[config.mk]
export PLATFORM = ihp-sg13g2
export DESIGN_NAME = reg_bank_dump_flat
export DESIGN_NICKNAME = d
export VERILOG_FILES = /design/src/rtl/reg_bank_dump_if.sv /design/src/rtl/reg_bank_dump.sv /design/src/flat_wrapper.sv
export SDC_FILE = /design/constraint.sdc
export NUM_CORES = 1
export LEC_CHECK = 0
export ABC_AREA = 1
export BUFFER_PORTS_ARGS = -buffer_cell sg13g2_buf_2
export CAP_MARGIN = 40
export CORE_MARGIN = 22
export CORE_UTILIZATION = 25
export DETAILED_ROUTE_END_ITERATION = 10
export GPL_ROUTABILITY_DRIVEN = 0
export HOLD_SLACK_MARGIN = 0.1
export PLACE_DENSITY = 0.45
export SYNTH_ARGS = -nofsm -noshare
export SYNTH_HDL_FRONTEND = slang
export SYNTH_SLANG_ARGS = --single-unit
[constraint.sdc]
create_clock -name clk_CPU -period 1.99 [get_ports clk_CPU]
set_clock_uncertainty 0.1 [all_clocks]
set_input_delay 0.2985 -clock clk_CPU [delete_from_list [all_inputs] [get_ports clk_CPU]]
set_output_delay 0.2985 -clock clk_CPU [all_outputs]
set_load 0.03 [all_outputs]
[src/rtl/reg_bank_dump_if.sv]
// Register-dump stream bundle: word, address, last flag and valid/ready.
// master drives the word stream; slave is the sink that drives ready.
interface reg_bank_dump_if #(
  parameter int DATA_W = 32,
  parameter int ADDR_W = 5
);

  logic [DATA_W-1:0] dump_data;
  logic [ADDR_W-1:0] dump_addr;
  logic              dump_valid;
  logic              dump_ready;
  logic              dump_last;

  modport master (
    output dump_data,
    output dump_addr,
    output dump_valid,
    output dump_last,
    input  dump_ready
  );

  modport slave (
    input  dump_data,
    input  dump_addr,
    input  dump_valid,
    input  dump_last,
    output dump_ready
  );

endinterface

[src/rtl/reg_bank_dump.sv]
// Register bank read-out engine: walks first_addr..last_addr on one bank read
// port and streams each word with its address over the dump interface.
// Ports: clk_CPU, rst (sync, active high), start/first_addr/last_addr request,
// rd_addr/rd_data bank port, busy/done/err status, dump (stream master).
module reg_bank_dump #(
  parameter int DATA_W   = 32,
  parameter int ADDR_W   = 5,
  parameter int NUM_REGS = 32
) (
  input  logic              clk_CPU,
  input  logic              rst,
  input  logic              start,
  input  logic [ADDR_W-1:0] first_addr,
  input  logic [ADDR_W-1:0] last_addr,
  output logic [ADDR_W-1:0] rd_addr,
  input  logic [DATA_W-1:0] rd_data,
  output logic              busy,
  output logic              done,
  output logic              err,
  reg_bank_dump_if.master   dump
);

  typedef enum logic [1:0] {
    IDLE,
    LOAD,
    SEND,
    DONE
  } state_t;

  // One extra bit so NUM_REGS == 2**ADDR_W is representable.
  localparam logic [ADDR_W:0] LIMIT = (ADDR_W + 1)'(NUM_REGS);

  state_t            state_q, state_d;
  logic [ADDR_W-1:0] ptr_q, ptr_d;
  logic [ADDR_W-1:0] end_q, end_d;
  logic [ADDR_W-1:0] rd_addr_q, rd_addr_d;
  logic [ADDR_W-1:0] dump_addr_q, dump_addr_d;
  logic [DATA_W-1:0] dump_data_q, dump_data_d;
  logic              dump_last_q, dump_last_d;
  logic              err_q, err_d;
  logic              req_legal;
  logic              xfer;

  always_comb begin
    state_d     = state_q;
    ptr_d       = ptr_q;
    end_d       = end_q;
    rd_addr_d   = rd_addr_q;
    dump_addr_d = dump_addr_q;
    dump_data_d = dump_data_q;
    dump_last_d = dump_last_q;
    err_d       = 1'b0;
    req_legal   = (first_addr <= last_addr) &&
                  ({1'b0, last_addr} < LIMIT);
    xfer        = (state_q == SEND) && dump.dump_ready;
    unique case (state_q)
      IDLE: begin
        if (start) begin
          if (req_legal) begin
            ptr_d   = first_addr;
            end_d   = last_addr;
            state_d = LOAD;
          end else begin
            err_d = 1'b1;
          end
        end
      end
      LOAD: begin
        rd_addr_d   = ptr_q;
        dump_data_d = rd_data;
        dump_addr_d = ptr_q;
        dump_last_d = (ptr_q == end_q);
        state_d     = SEND;
      end
      SEND: begin
        if (xfer) begin
          if (dump_last_q) begin
            state_d = DONE;
          end else begin
            ptr_d   = ptr_q + 1'b1;
            state_d = LOAD;
          end
        end
      end
      DONE: begin
        state_d = IDLE;
      end
      default: begin
        state_d = IDLE;
      end
    endcase
  end

  always_ff @(posedge clk_CPU) begin
    if (rst) begin
      state_q     <= IDLE;
      ptr_q       <= '0;
      end_q       <= '0;
      rd_addr_q   <= '0;
      dump_addr_q <= '0;
      dump_data_q <= '0;
      dump_last_q <= 1'b0;
      err_q       <= 1'b0;
    end else begin
      state_q     <= state_d;
      ptr_q       <= ptr_d;
      end_q       <= end_d;
      rd_addr_q   <= rd_addr_d;
      dump_addr_q <= dump_addr_d;
      dump_data_q <= dump_data_d;
      dump_last_q <= dump_last_d;
      err_q       <= err_d;
    end
  end

  // Bank read is asynchronous, so the address must be ptr during LOAD
  // itself; elsewhere it holds the last address read.
  assign rd_addr = (state_q == LOAD) ? ptr_q : rd_addr_q;

  assign busy = (state_q != IDLE);
  assign done = (state_q == DONE);
  assign err  = err_q;

  assign dump.dump_valid = (state_q == SEND);
  assign dump.dump_data  = dump_data_q;
  assign dump.dump_addr  = dump_addr_q;
  assign dump.dump_last  = dump_last_q;

endmodule

[src/flat_wrapper.sv]
// flat-port wrapper written by rule: the top's interface ports become plain ports
module reg_bank_dump_flat 
#(
  parameter int DATA_W   = 32,
  parameter int ADDR_W   = 5,
  parameter int NUM_REGS = 32
)
  (clk_CPU, rst, start, first_addr, last_addr, rd_addr, rd_data, busy, done, err, dump_dump_data, dump_dump_addr, dump_dump_valid, dump_dump_last, dump_dump_ready);
  reg_bank_dump_if #(.DATA_W(DATA_W), .ADDR_W(ADDR_W)) dump_i ();
  input  logic clk_CPU;
  input  logic rst;
  input  logic start;
  input  logic [ADDR_W-1:0] first_addr;
  input  logic [ADDR_W-1:0] last_addr;
  output logic [ADDR_W-1:0] rd_addr;
  input  logic [DATA_W-1:0] rd_data;
  output logic busy;
  output logic done;
  output logic err;
  output wire logic [$bits(dump_i.dump_data)-1:0] dump_dump_data;
  output wire logic [$bits(dump_i.dump_addr)-1:0] dump_dump_addr;
  output wire logic [$bits(dump_i.dump_valid)-1:0] dump_dump_valid;
  output wire logic [$bits(dump_i.dump_last)-1:0] dump_dump_last;
  input wire logic [$bits(dump_i.dump_ready)-1:0] dump_dump_ready;
  assign dump_dump_data = dump_i.dump_data;
  assign dump_dump_addr = dump_i.dump_addr;
  assign dump_dump_valid = dump_i.dump_valid;
  assign dump_dump_last = dump_i.dump_last;
  assign dump_i.dump_ready = dump_dump_ready;
  reg_bank_dump #(.DATA_W(DATA_W), .ADDR_W(ADDR_W), .NUM_REGS(NUM_REGS)) u_core (.clk_CPU(clk_CPU), .rst(rst), .start(start), .first_addr(first_addr), .last_addr(last_addr), .rd_addr(rd_addr), .rd_data(rd_data), .busy(busy), .done(done), .err(err), .dump(dump_i));
endmodule
Word-level counts from Yosys, hierarchy flattened
Cells that the tools add are included.
{"block": "word_totals", "elab_cells": 40, "inputBits": 46, "rom_bits": 0, "output_inout_bits": 47, "latchBits": 0, "ram_bits": 0, "n_memories": 0, "register_bits": 56}
{"block": "classes", "n_shift": 0, "n_reduce_logical": 8, "n_eq_ne": 8, "add_sub_neg": 1, "bitwise": 2, "div_mod_pow": 0, "n_mul": 0, "muxes": 12, "magnitude_cmp": 1}
{"cell": "2-to-1 mux 5 bit", "n": 5}
{"cell": "one-hot mux 5 bit (2 select lines)", "n": 1}
{"cell": "2-to-1 mux 2 bit", "n": 4}
{"cell": "one-hot mux 2 bit (4 select lines)", "n": 1}
{"cell": "AND reduction 3 bit", "n": 2}
{"cell": "adder 5 x 1 -> 5 bit (second input constant)", "n": 1}
{"cell": "== test 5 bit", "n": 1}
{"cell": "less-or-equal comparator 5 bit", "n": 1}
{"cell": "AND reduction 5 bit", "n": 1}
{"cell": "== test 2 bit (second input constant)", "n": 2}
{"cell": "inequality test 2 x 1 -> 1 bit (second input constant)", "n": 2}
{"cell": "inequality test 2 bit (second input constant)", "n": 2}
{"cell": "nonzero test 2 bit", "n": 2}
{"cell": "OR reduction 3 bit", "n": 1}
{"cell": "== test 2 x 1 -> 1 bit (second input constant)", "n": 1}
{"cell": "zero test 2 bit", "n": 1}
{"cell": "NOT 1 bit", "n": 2}
{"cell": "logical AND 1 bit", "n": 1}
{"cell": "2-to-1 mux 1 bit", "n": 1}

Longest topological paths before layout
Gate-level depths: netlist (run 1).
{"block": "logic_depth", "word_depth": 4, "mapped_depth": 13}

Worst setup path after synthesis (run 1)
OpenSTA, ideal clock, no wires.
{"block": "synth_path", "path_kind": "register -> output", "start": "reg u_core.state_q[0]", "end": "out rd_addr[1]", "required_time_ns": 1.591, "path_slack_ns": 0.834, "path_buffers": 2, "path_stages_with_launch": 7, "arrival_time_ns": 0.757, "cell_sequence": "dfrbpq_1 inv_2 nor2_1 buf_2 buf_2 nand2_1 nand2_1"}
{"block": "synth_between", "elab_chain_len": 2}
{"element": "from (decl)", "line_no": "reg_bank_dump.sv:33", "text": "state_t state_q, state_d;"}
{"element": "from (signal assigned)", "line_no": "reg_bank_dump.sv:105", "text": "state_q <= state_d;"}
{"element": "== test 2 x 1 -> 1 bit", "line_no": "reg_bank_dump.sv:118", "text": "assign rd_addr = (state_q == LOAD) ? ptr_q : rd_addr_q;"}
{"element": "2-to-1 mux 5 bit", "line_no": "reg_bank_dump.sv:118"}
{"element": "to (decl)", "line_no": "flat_wrapper.sv:15", "text": "output logic [ADDR_W-1:0] rd_addr;"}
Every way passes these cells.

Worst setup path in the final report (run 1)
{"block": "layout_path", "start": "reg u_core.state_q[0]", "end": "out rd_addr[4]"}
The elaborated chain is that of the path after synthesis.

==> impl_metrics.toml, run 1 <==
[synthesis]
ys.flop_type = "dfrbpq_1"
ys_seq_area_share_pct = 57.2
synth.top_cell.area_share_pct = 57.2
ys_ff_latch = 56
synthTopCellsByCount = "a21oi_1, dfrbpq_1, inv_1, o21ai_1, nand2_1"
synth.largest_area_cell = "dfrbpq_1"
postSynthCellCount = 304
yosys-top-cells-area = "dfrbpq_1, a21oi_1, o21ai_1, inv_1, nand2_1"
ys_types = 24
syn_avg_cell_area_sq_um = 15.8
yosysWarningCount = 1
synth_area_sq_mm = 0.00479

[clocking]
cts.reportedPaths.clkPinSlew_ps = 60
clockBufferDepth = 2
numCtsBuffers = 9
clk_latency_ps = 240
cts_setup_buffers = 0
htreeDepth = 3
cts-root-buf = "buf_4"
cts_tree = "done"
cts_sinks = 56

[worst_setup_path]
worstPathCellList = "inv_2, nor2_1, inv_1, buf_1, nand2_1, nand2_1, buf_2"
cp_slowest_cell = "dfrbpq_1"
critical_path.endpoint_type = "output port"
worstSetupPathType = "flop to output port"
arrival_ps = 1260
startpoint_type = "flop"
critical-path-max-stage-delay_ps = 240
critPathMaxFanout = 8
worst-endpoint-required_ps = 1590
critical_path.most_common_cell = "nand2_1"

[grt]
antenna_found_initial = 0
first_global_vias = 2545
grt_max_degree = 9
grt_usage_pct = 4.50
grt_pass1_wl_mm = 16.7
grt.overflow.total = 0

[timing]
rsz0062_at_grt = "no"
finalWorstSetupSlack_ps = 328
period_needed_ps = 1660
fin_tns_setup_ps = 0
drv_fanout = 0
maxSlewViolCount = 0
timing.final.crit_share_pct = 83.5
max_freq_mhz = 602
final-hold-violation-count = 0
setup_viol = 0
slew-limit-headroom_pct = 89.4
worst_slew_pin_slew_ps = 265

[floorplanning]
die_y_microns = 182
ios = 93
num_rows = 36
fp.dieW_microns = 182
start_util_pct = 25.5
taps = 0
core_sq_mm = 0.0188
die_area_sq_mm = 0.0333

[layout]
fillCellCount = 1299
final_core_util_pct = 33.6
fin_area_sq_mm = 0.00631
layout.nets = 523
drive_above_1_share_pct = 26.1
n_antenna_cell = 0
areaGrowthSynthToFinish_pct = 31.7

[route]
drtPass1Iterations = 4
drcViolationCount = 0
avgRoutedWirePerCell_microns = 22.5
via_count = 2258
wirelength_mm = 10.7
drt_iter0_drc = 89
via_per_inst = 4.75
ant_nets = 0

[power]
power_mw = 2.75
p_per_area_mw_per_mm2 = 435
irDropWorstVdd_v = 0.00153
power_leakage_nw = 796

[placed_design]
numPortBuffers = 92
place_hpwl_mm = 8.93
placed_area_sq_mm = 0.00609
dp_slack_ps = 456

[run]
cap_violations = 0

[outcome]
status = "finished, final reports clean"

[worst_hold_path]
min_path_type = "input pin to flop"
[final timing paths]
kind | startpoint | to | slack, ps | cells after the start
max | u_core.state_q[0] | rd_addr[4] | 330 | 7
min | rd_data[8] | u_core.dump.dump_data[8] | 120 | 3
max reg2reg | u_core.state_q[0] | u_core.dump.dump_data[29] | 460 | 8
min reg2reg | u_core.dump.dump_addr[1] | u_core.dump.dump_addr[1] | 210 | 2
[metrics by stage]
| stage | std cells | hold WS [ps] |
|---|---|---|
| floorplan | 359 | 174 |
| global placement | 460 | 190 |
| detailed placement | 460 | 192 |
| CTS | 469 | 104 |
| global route | 475 | 101 |
| finish | 475 | 121 |
[registers in the layout (all words and copies together) (netlist names)]
register,flops
u_core.dump.dump_data,32
u_core.dump.dump_addr,5
u_core.end_q,5
u_core.ptr_q,5
u_core.rd_addr_q,5
u_core.state_q,2
u_core.dump.dump_last,1
u_core.err,1
[metal layers]
metal | GRT usage (%) | wire, microns | up-vias
Metal1 | - | - | 1307
Metal2 | 10.4 | 5540 | 946
Metal3 | 7.87 | 5120 | 5
Metal4 | 0 | 31 | 0
Metal5 | 0 | 0 | -
[cell type report]
cell class              instances  area (sq um)  area share [%]
clock buffers                   9           131            2.07
inverters                      52           296            4.68
multi-input cells             182          1640            26.0
flip-flops and latches         56          2740            43.4
tie cells                      56           406            6.44
repair buffers                120          1100            17.4
[report_power, final]
part,internal [mW],switching [mW]
logic,0.205,0.347
registers,1.72,0.0670
clock network,0.167,0.243
[layout by cell type, fill, tap and decap left out, types with 2 or more instances in the layout]
cell / instances
dfrbpq_1: 56
inv_1: 49
a22oi_1: 3
nand3_1: 3
nand4_1: 3
a21oi_1: 56
buf_1: 20
nor2b_1: 6
buf_4: 9
o21ai_1: 38
nand2_1: 34
nor2_2: 6
nand2_2: 10
inv_4: 2
xnor2_1: 4
dlygate4sd3_1: 6
buf_2: 94
nor2_1: 14
tiehi: 56
[worst max-delay path: cells and delay by family (launching register included)]
| family | cells | cell delay (ps) |
|---|---|---|
| buffers and inverters | 4 | 440 |
| AND/OR/NAND/NOR | 3 | 350 |
| flip-flops | 1 | 240 |
[cells by family after synthesis]
group | count (synthesis) | share of synthesized area, %
xor+xnor | 5 | 1.51
flops | 56 | 57.2
other cells | 1 | 0.151
buf+inv | 65 | 8.37
compound gates | 97 | 18.5
simple gates | 80 | 14.3
[timing repair]
item,in CTS,in global routing
hold endpoints to repair,0,6
resized for setup,0,0
hold buffers,0,6
Note: power is estimated with default switching activity, not from simulation.
==> run 2: changes to the inputs <==
PLACE_DENSITY = 0.46   (was 0.45)
clock period = 1.4 ns   (was 1.99 ns; I/O delays follow)
==> impl_metrics.toml, run 2 (synthesis results as in run 1) <==
[outcome]
status = "finished, final reports clean"

[route]
drt_iter0_drc = 75
drtPass1Iterations = 4
via_count = 2417
avgRoutedWirePerCell_microns = 21.6
drcViolationCount = 0
ant_nets = 0
wirelength_mm = 11.2
via_per_inst = 4.68

[floorplanning]
ios = 93
core_sq_mm = 0.0188
num_rows = 36
fp.dieW_microns = 182
die_y_microns = 182
start_util_pct = 25.5
taps = 0
die_area_sq_mm = 0.0333

[layout]
drive_above_1_share_pct = 26.6
fillCellCount = 1254
n_antenna_cell = 0
final_cells = 516
mostFrequentLayoutCells = "buf_2, a21oi_1, tiehi, dfrbpq_1, inv_1"
layout.nets = 564
final_core_util_pct = 37.0
final_common_cell = "buf_2"
largest_register_ffs = 32
areaGrowthSynthToFinish_pct = 45.2

[timing]
setup_viol = 0
worst_slew_pin_slew_ps = 200
rsz0062_at_grt = "yes"
slew-limit-headroom_pct = 92.0
finalWorstSetupSlack_ps = 106
maxSlewViolCount = 0
max_freq_mhz = 773
drv_fanout = 0
period_needed_ps = 1290
final-hold-violation-count = 0
timing.final.crit_share_pct = 92.4
fin_tns_setup_ps = 0
fin_hold_ws_ps = 141

[clocking]
cts.reportedPaths.clkPinSlew_ps = 50
cts_tree = "done"
cts-root-buf = "buf_4"
htreeDepth = 3
clockBufferDepth = 2
clk_latency_ps = 240
numCtsBuffers = 9
cts_sinks = 56

[placed_design]
numPortBuffers = 92
dp_slack_ps = 137
dpl.cell_count = 468
place_hpwl_mm = 8.88

[worst_setup_path]
r2r_cells = 8
r2r_end = "u_core.dump.dump_data[7]"
worst-endpoint-required_ps = 1430
reg2reg_from = "u_core.state_q[0]"
arrival_ps = 1330
worstSetupPathType = "input pin to flop"
critPathMaxFanout = 5
startpoint_type = "input pin"
critical_path.endpoint_type = "flop"
r2r_setup_slack_ps = 190

[worst_hold_path]
min_path_type = "input pin to flop"
holdPathStages = 3
hold_end = "u_core.state_q[1]"
hp-start = "dump_dump_ready"

[grt]
first_global_vias = 2636
antenna_found_initial = 0
grt_max_degree = 9
grt_usage_pct = 4.72
grt_pass1_wl_mm = 17.5
grt.overflow.total = 0

[power]
irDropWorstVdd_v = 0.00426
p_per_area_mw_per_mm2 = 574
power_leakage_nw = 773

[run]
cap_violations = 0
## run 2: worst max-delay path by stage
stage,to,start,slack [ps],cells past startpoint
2_1_floorplan,rd_addr[1],u_core.state_q[0],330,6
4_1_cts,rd_addr[2],u_core.state_q[0],10,7
6_report,u_core.ptr_q[4],last_addr[2],110,14
5_1_grt,rd_addr[0],u_core.state_q[1],-10,6
3_5_place_dp,u_core.dump.dump_data[27],u_core.state_q[0],140,7
3_3_place_gp,rd_addr[2],u_core.state_q[0],140,7
## run 2: stage by stage
| step | power (mW) | cell area [sq um] |
|---|---|---|
| 2_1_floorplan | 3.05 | 5190 |
| 3_3_place_gp | 3.38 | 6150 |
| 3_5_place_dp | 3.38 | 6150 |
| 4_1_cts | 4.04 | 6920 |
| 5_1_grt | 4.21 | 6960 |
| 6_report | 3.99 | 6960 |
## run 2: per-layer routing
metal	track usage, %	wire (microns)
Metal4	0	55
Metal5	0	0
Metal2	11.8	6070
Metal3	7.59	5040
## run 2: layout make-up
| cell class | count | area, sq um | share of cell area, % |
|---|---|---|---|
| timing repair buffer | 161 | 1730 | 24.8 |
| multi-input combinational | 182 | 1650 | 23.7 |
| clock buffer | 9 | 131 | 1.88 |
| inverter | 52 | 298 | 4.28 |
| tie | 56 | 406 | 5.84 |
| sequential | 56 | 2750 | 39.4 |
## run 2: report_power, final
part | internal (mW) | switching, mW
Combinational | 0.365 | 0.522
Sequential | 2.44 | 0.0906
Clock | 0.237 | 0.337
Total | 3.04 | 0.950
## run 2: worst max-delay path: stages
cell and delay, ps:
dlygate4sd3_1 340, buf_2 80, nor2_2 40, nor2_2 60
nand2_2 50, nand2_2 30, nand2_2 50, nand2_2 40
nand2_2 60, nand2_2 60, nand2_2 60, nor2b_2 110
nand2_1 70, nor2b_1 70
## run 2: timing repair
item                                   in CTS  in global routing
resized for setup                           4                 12
endpoints found under the hold margin      42                  0
setup buffers                               0                  1
setup endpoints to repair                   5                 11
hold buffers                               39                  0
==> run 3: changes to the inputs <==
PLACE_DENSITY = 0.43   (was 0.46)
==> impl_metrics.toml, run 3 (synthesis results as in run 1) <==
[clocking]
cts_tree = "done"
cts_sinks = 56
clk_latency_ps = 240
htreeDepth = 3
numCtsBuffers = 9
cts.reportedPaths.clkPinSlew_ps = 50
clockBufferDepth = 2
cts-root-buf = "buf_4"

[worst_setup_path]
cp_slowest_cell = "dfrbpq_2"
startpoint_type = "flop"
critical-path-max-stage-delay_ps = 220
worstPathCellList = "inv_2, nor2_2, buf_2, nand2_1, nand2_1, buf_2"
arrival_ps = 990
r2r_setup_slack_ps = 240
worstSetupPathType = "flop to output port"
worst-endpoint-required_ps = 1090
critical_path.endpoint_type = "output port"
critPathMaxFanout = 5

[layout]
drive_above_1_share_pct = 25.7
final_core_util_pct = 37.0
areaGrowthSynthToFinish_pct = 45.0
largest_register_ffs = 32
layout.nets = 561
n_antenna_cell = 0
final_cells = 513
final_common_cell = "buf_2"
mostFrequentLayoutCells = "buf_2, a21oi_1, tiehi, dfrbpq_1, inv_1"

[grt]
grt_use_metal4_pct = 0
grt_usage_pct = 4.67
grt_max_degree = 9
use_metal2_pct = 10.9
antenna_found_initial = 0
grt_pass1_wl_mm = 17.3
first_global_vias = 2724
use_metal3_pct = 8.06
grt.overflow.total = 0
busiest_layer = "Metal2"

[timing]
finalWorstSetupSlack_ps = 96.6
period_needed_ps = 1300
worst_slew_pin_slew_ps = 202
setup_viol = 0
slew-limit-headroom_pct = 91.9
maxSlewViolCount = 0
rsz0062_at_grt = "yes"
drv_fanout = 0
timing.final.crit_share_pct = 93.1
max_freq_mhz = 767
final-hold-violation-count = 0

[floorplanning]
die_y_microns = 182
fp.dieW_microns = 182
taps = 0
core_sq_mm = 0.0188
die_area_sq_mm = 0.0333
ios = 93
start_util_pct = 25.5
num_rows = 36

[route]
wirelength_mm = 11.1
drt_iter0_drc = 51
drtPass1Iterations = 4
metal2_length_mm = 5.81
via_count = 2433
wl_metal3_mm = 5.29
dr_wl_metal4_microns = 14
avgRoutedWirePerCell_microns = 21.7
drcViolationCount = 0
via_per_inst = 4.74
ant_nets = 0

[power]
power_mw = 4.01
p_per_area_mw_per_mm2 = 577
irDropWorstVdd_v = 0.0164
power_leakage_nw = 771

[run]
cap_violations = 0

[worst_hold_path]
min_path_type = "input pin to flop"

[placed_design]
dpl.cell_count = 467
numPortBuffers = 92
place_hpwl_mm = 8.89
dp_slack_ps = 158

[outcome]
status = "finished, final reports clean"
run 3: per-layer routing:
layer   vias up  part of all wire [%]
Metal1     1387                     -
Metal2     1038                    52
Metal3        8                    48
Metal4        0                  0.13
Metal5        -                     0
run 3: final cells by class:
cell class                 instances  area, sq um
fill                            1252        11900
sequential                        56         2750
timing repair buffer             158         1720
multi-input combinational        182         1650
tie                               56          406
inverter                          52          298
clock buffer                       9          131
run 3: power breakdown:
group          internal (mW)  switching [mW]
Clock                  0.238           0.355
Combinational          0.367           0.518
Sequential              2.44          0.0929
Total                   3.05           0.965
run 3: path summary, 6_finish.rpt:
kind / from / end / depth (start not counted)
max: u_core.state_q[0] / rd_addr[2] / 6
min: dump_dump_ready / u_core.state_q[1] / 3
max reg2reg: u_core.state_q[0] / u_core.dump.dump_data[1] / 7
min reg2reg: u_core.dump.dump_addr[2] / u_core.dump.dump_addr[2] / 2
run 3: worst max-delay path, delay by kind of cell, from the launching register on:
kind                   cells  cell delay [ps]
buffers and inverters      3              280
and+or+nand+nor            3              250
DFF                        1              220
run 3: timing repair:
action / CTS / global route
pin swaps: 0 / 1
setup buffers: 0 / 1
hold buffers: 39 / 0
endpoints found under the setup margin: 5 / 10
gates resized for setup: 3 / 6
hold endpoints to repair: 43 / 0
run 3: per-stage QoR:
| stage | cell area, sq um | hold WS [ps] | setup TNS, ps |
|---|---|---|---|
| floorplan | 5190 | 163 | 0 |
| global placement | 6190 | 192 | 0 |
| detailed placement | 6190 | 190 | 0 |
| CTS | 6970 | 142 | 0 |
| global route | 6950 | 136 | -7.78 |
| finish | 6950 | 152 | 0 |
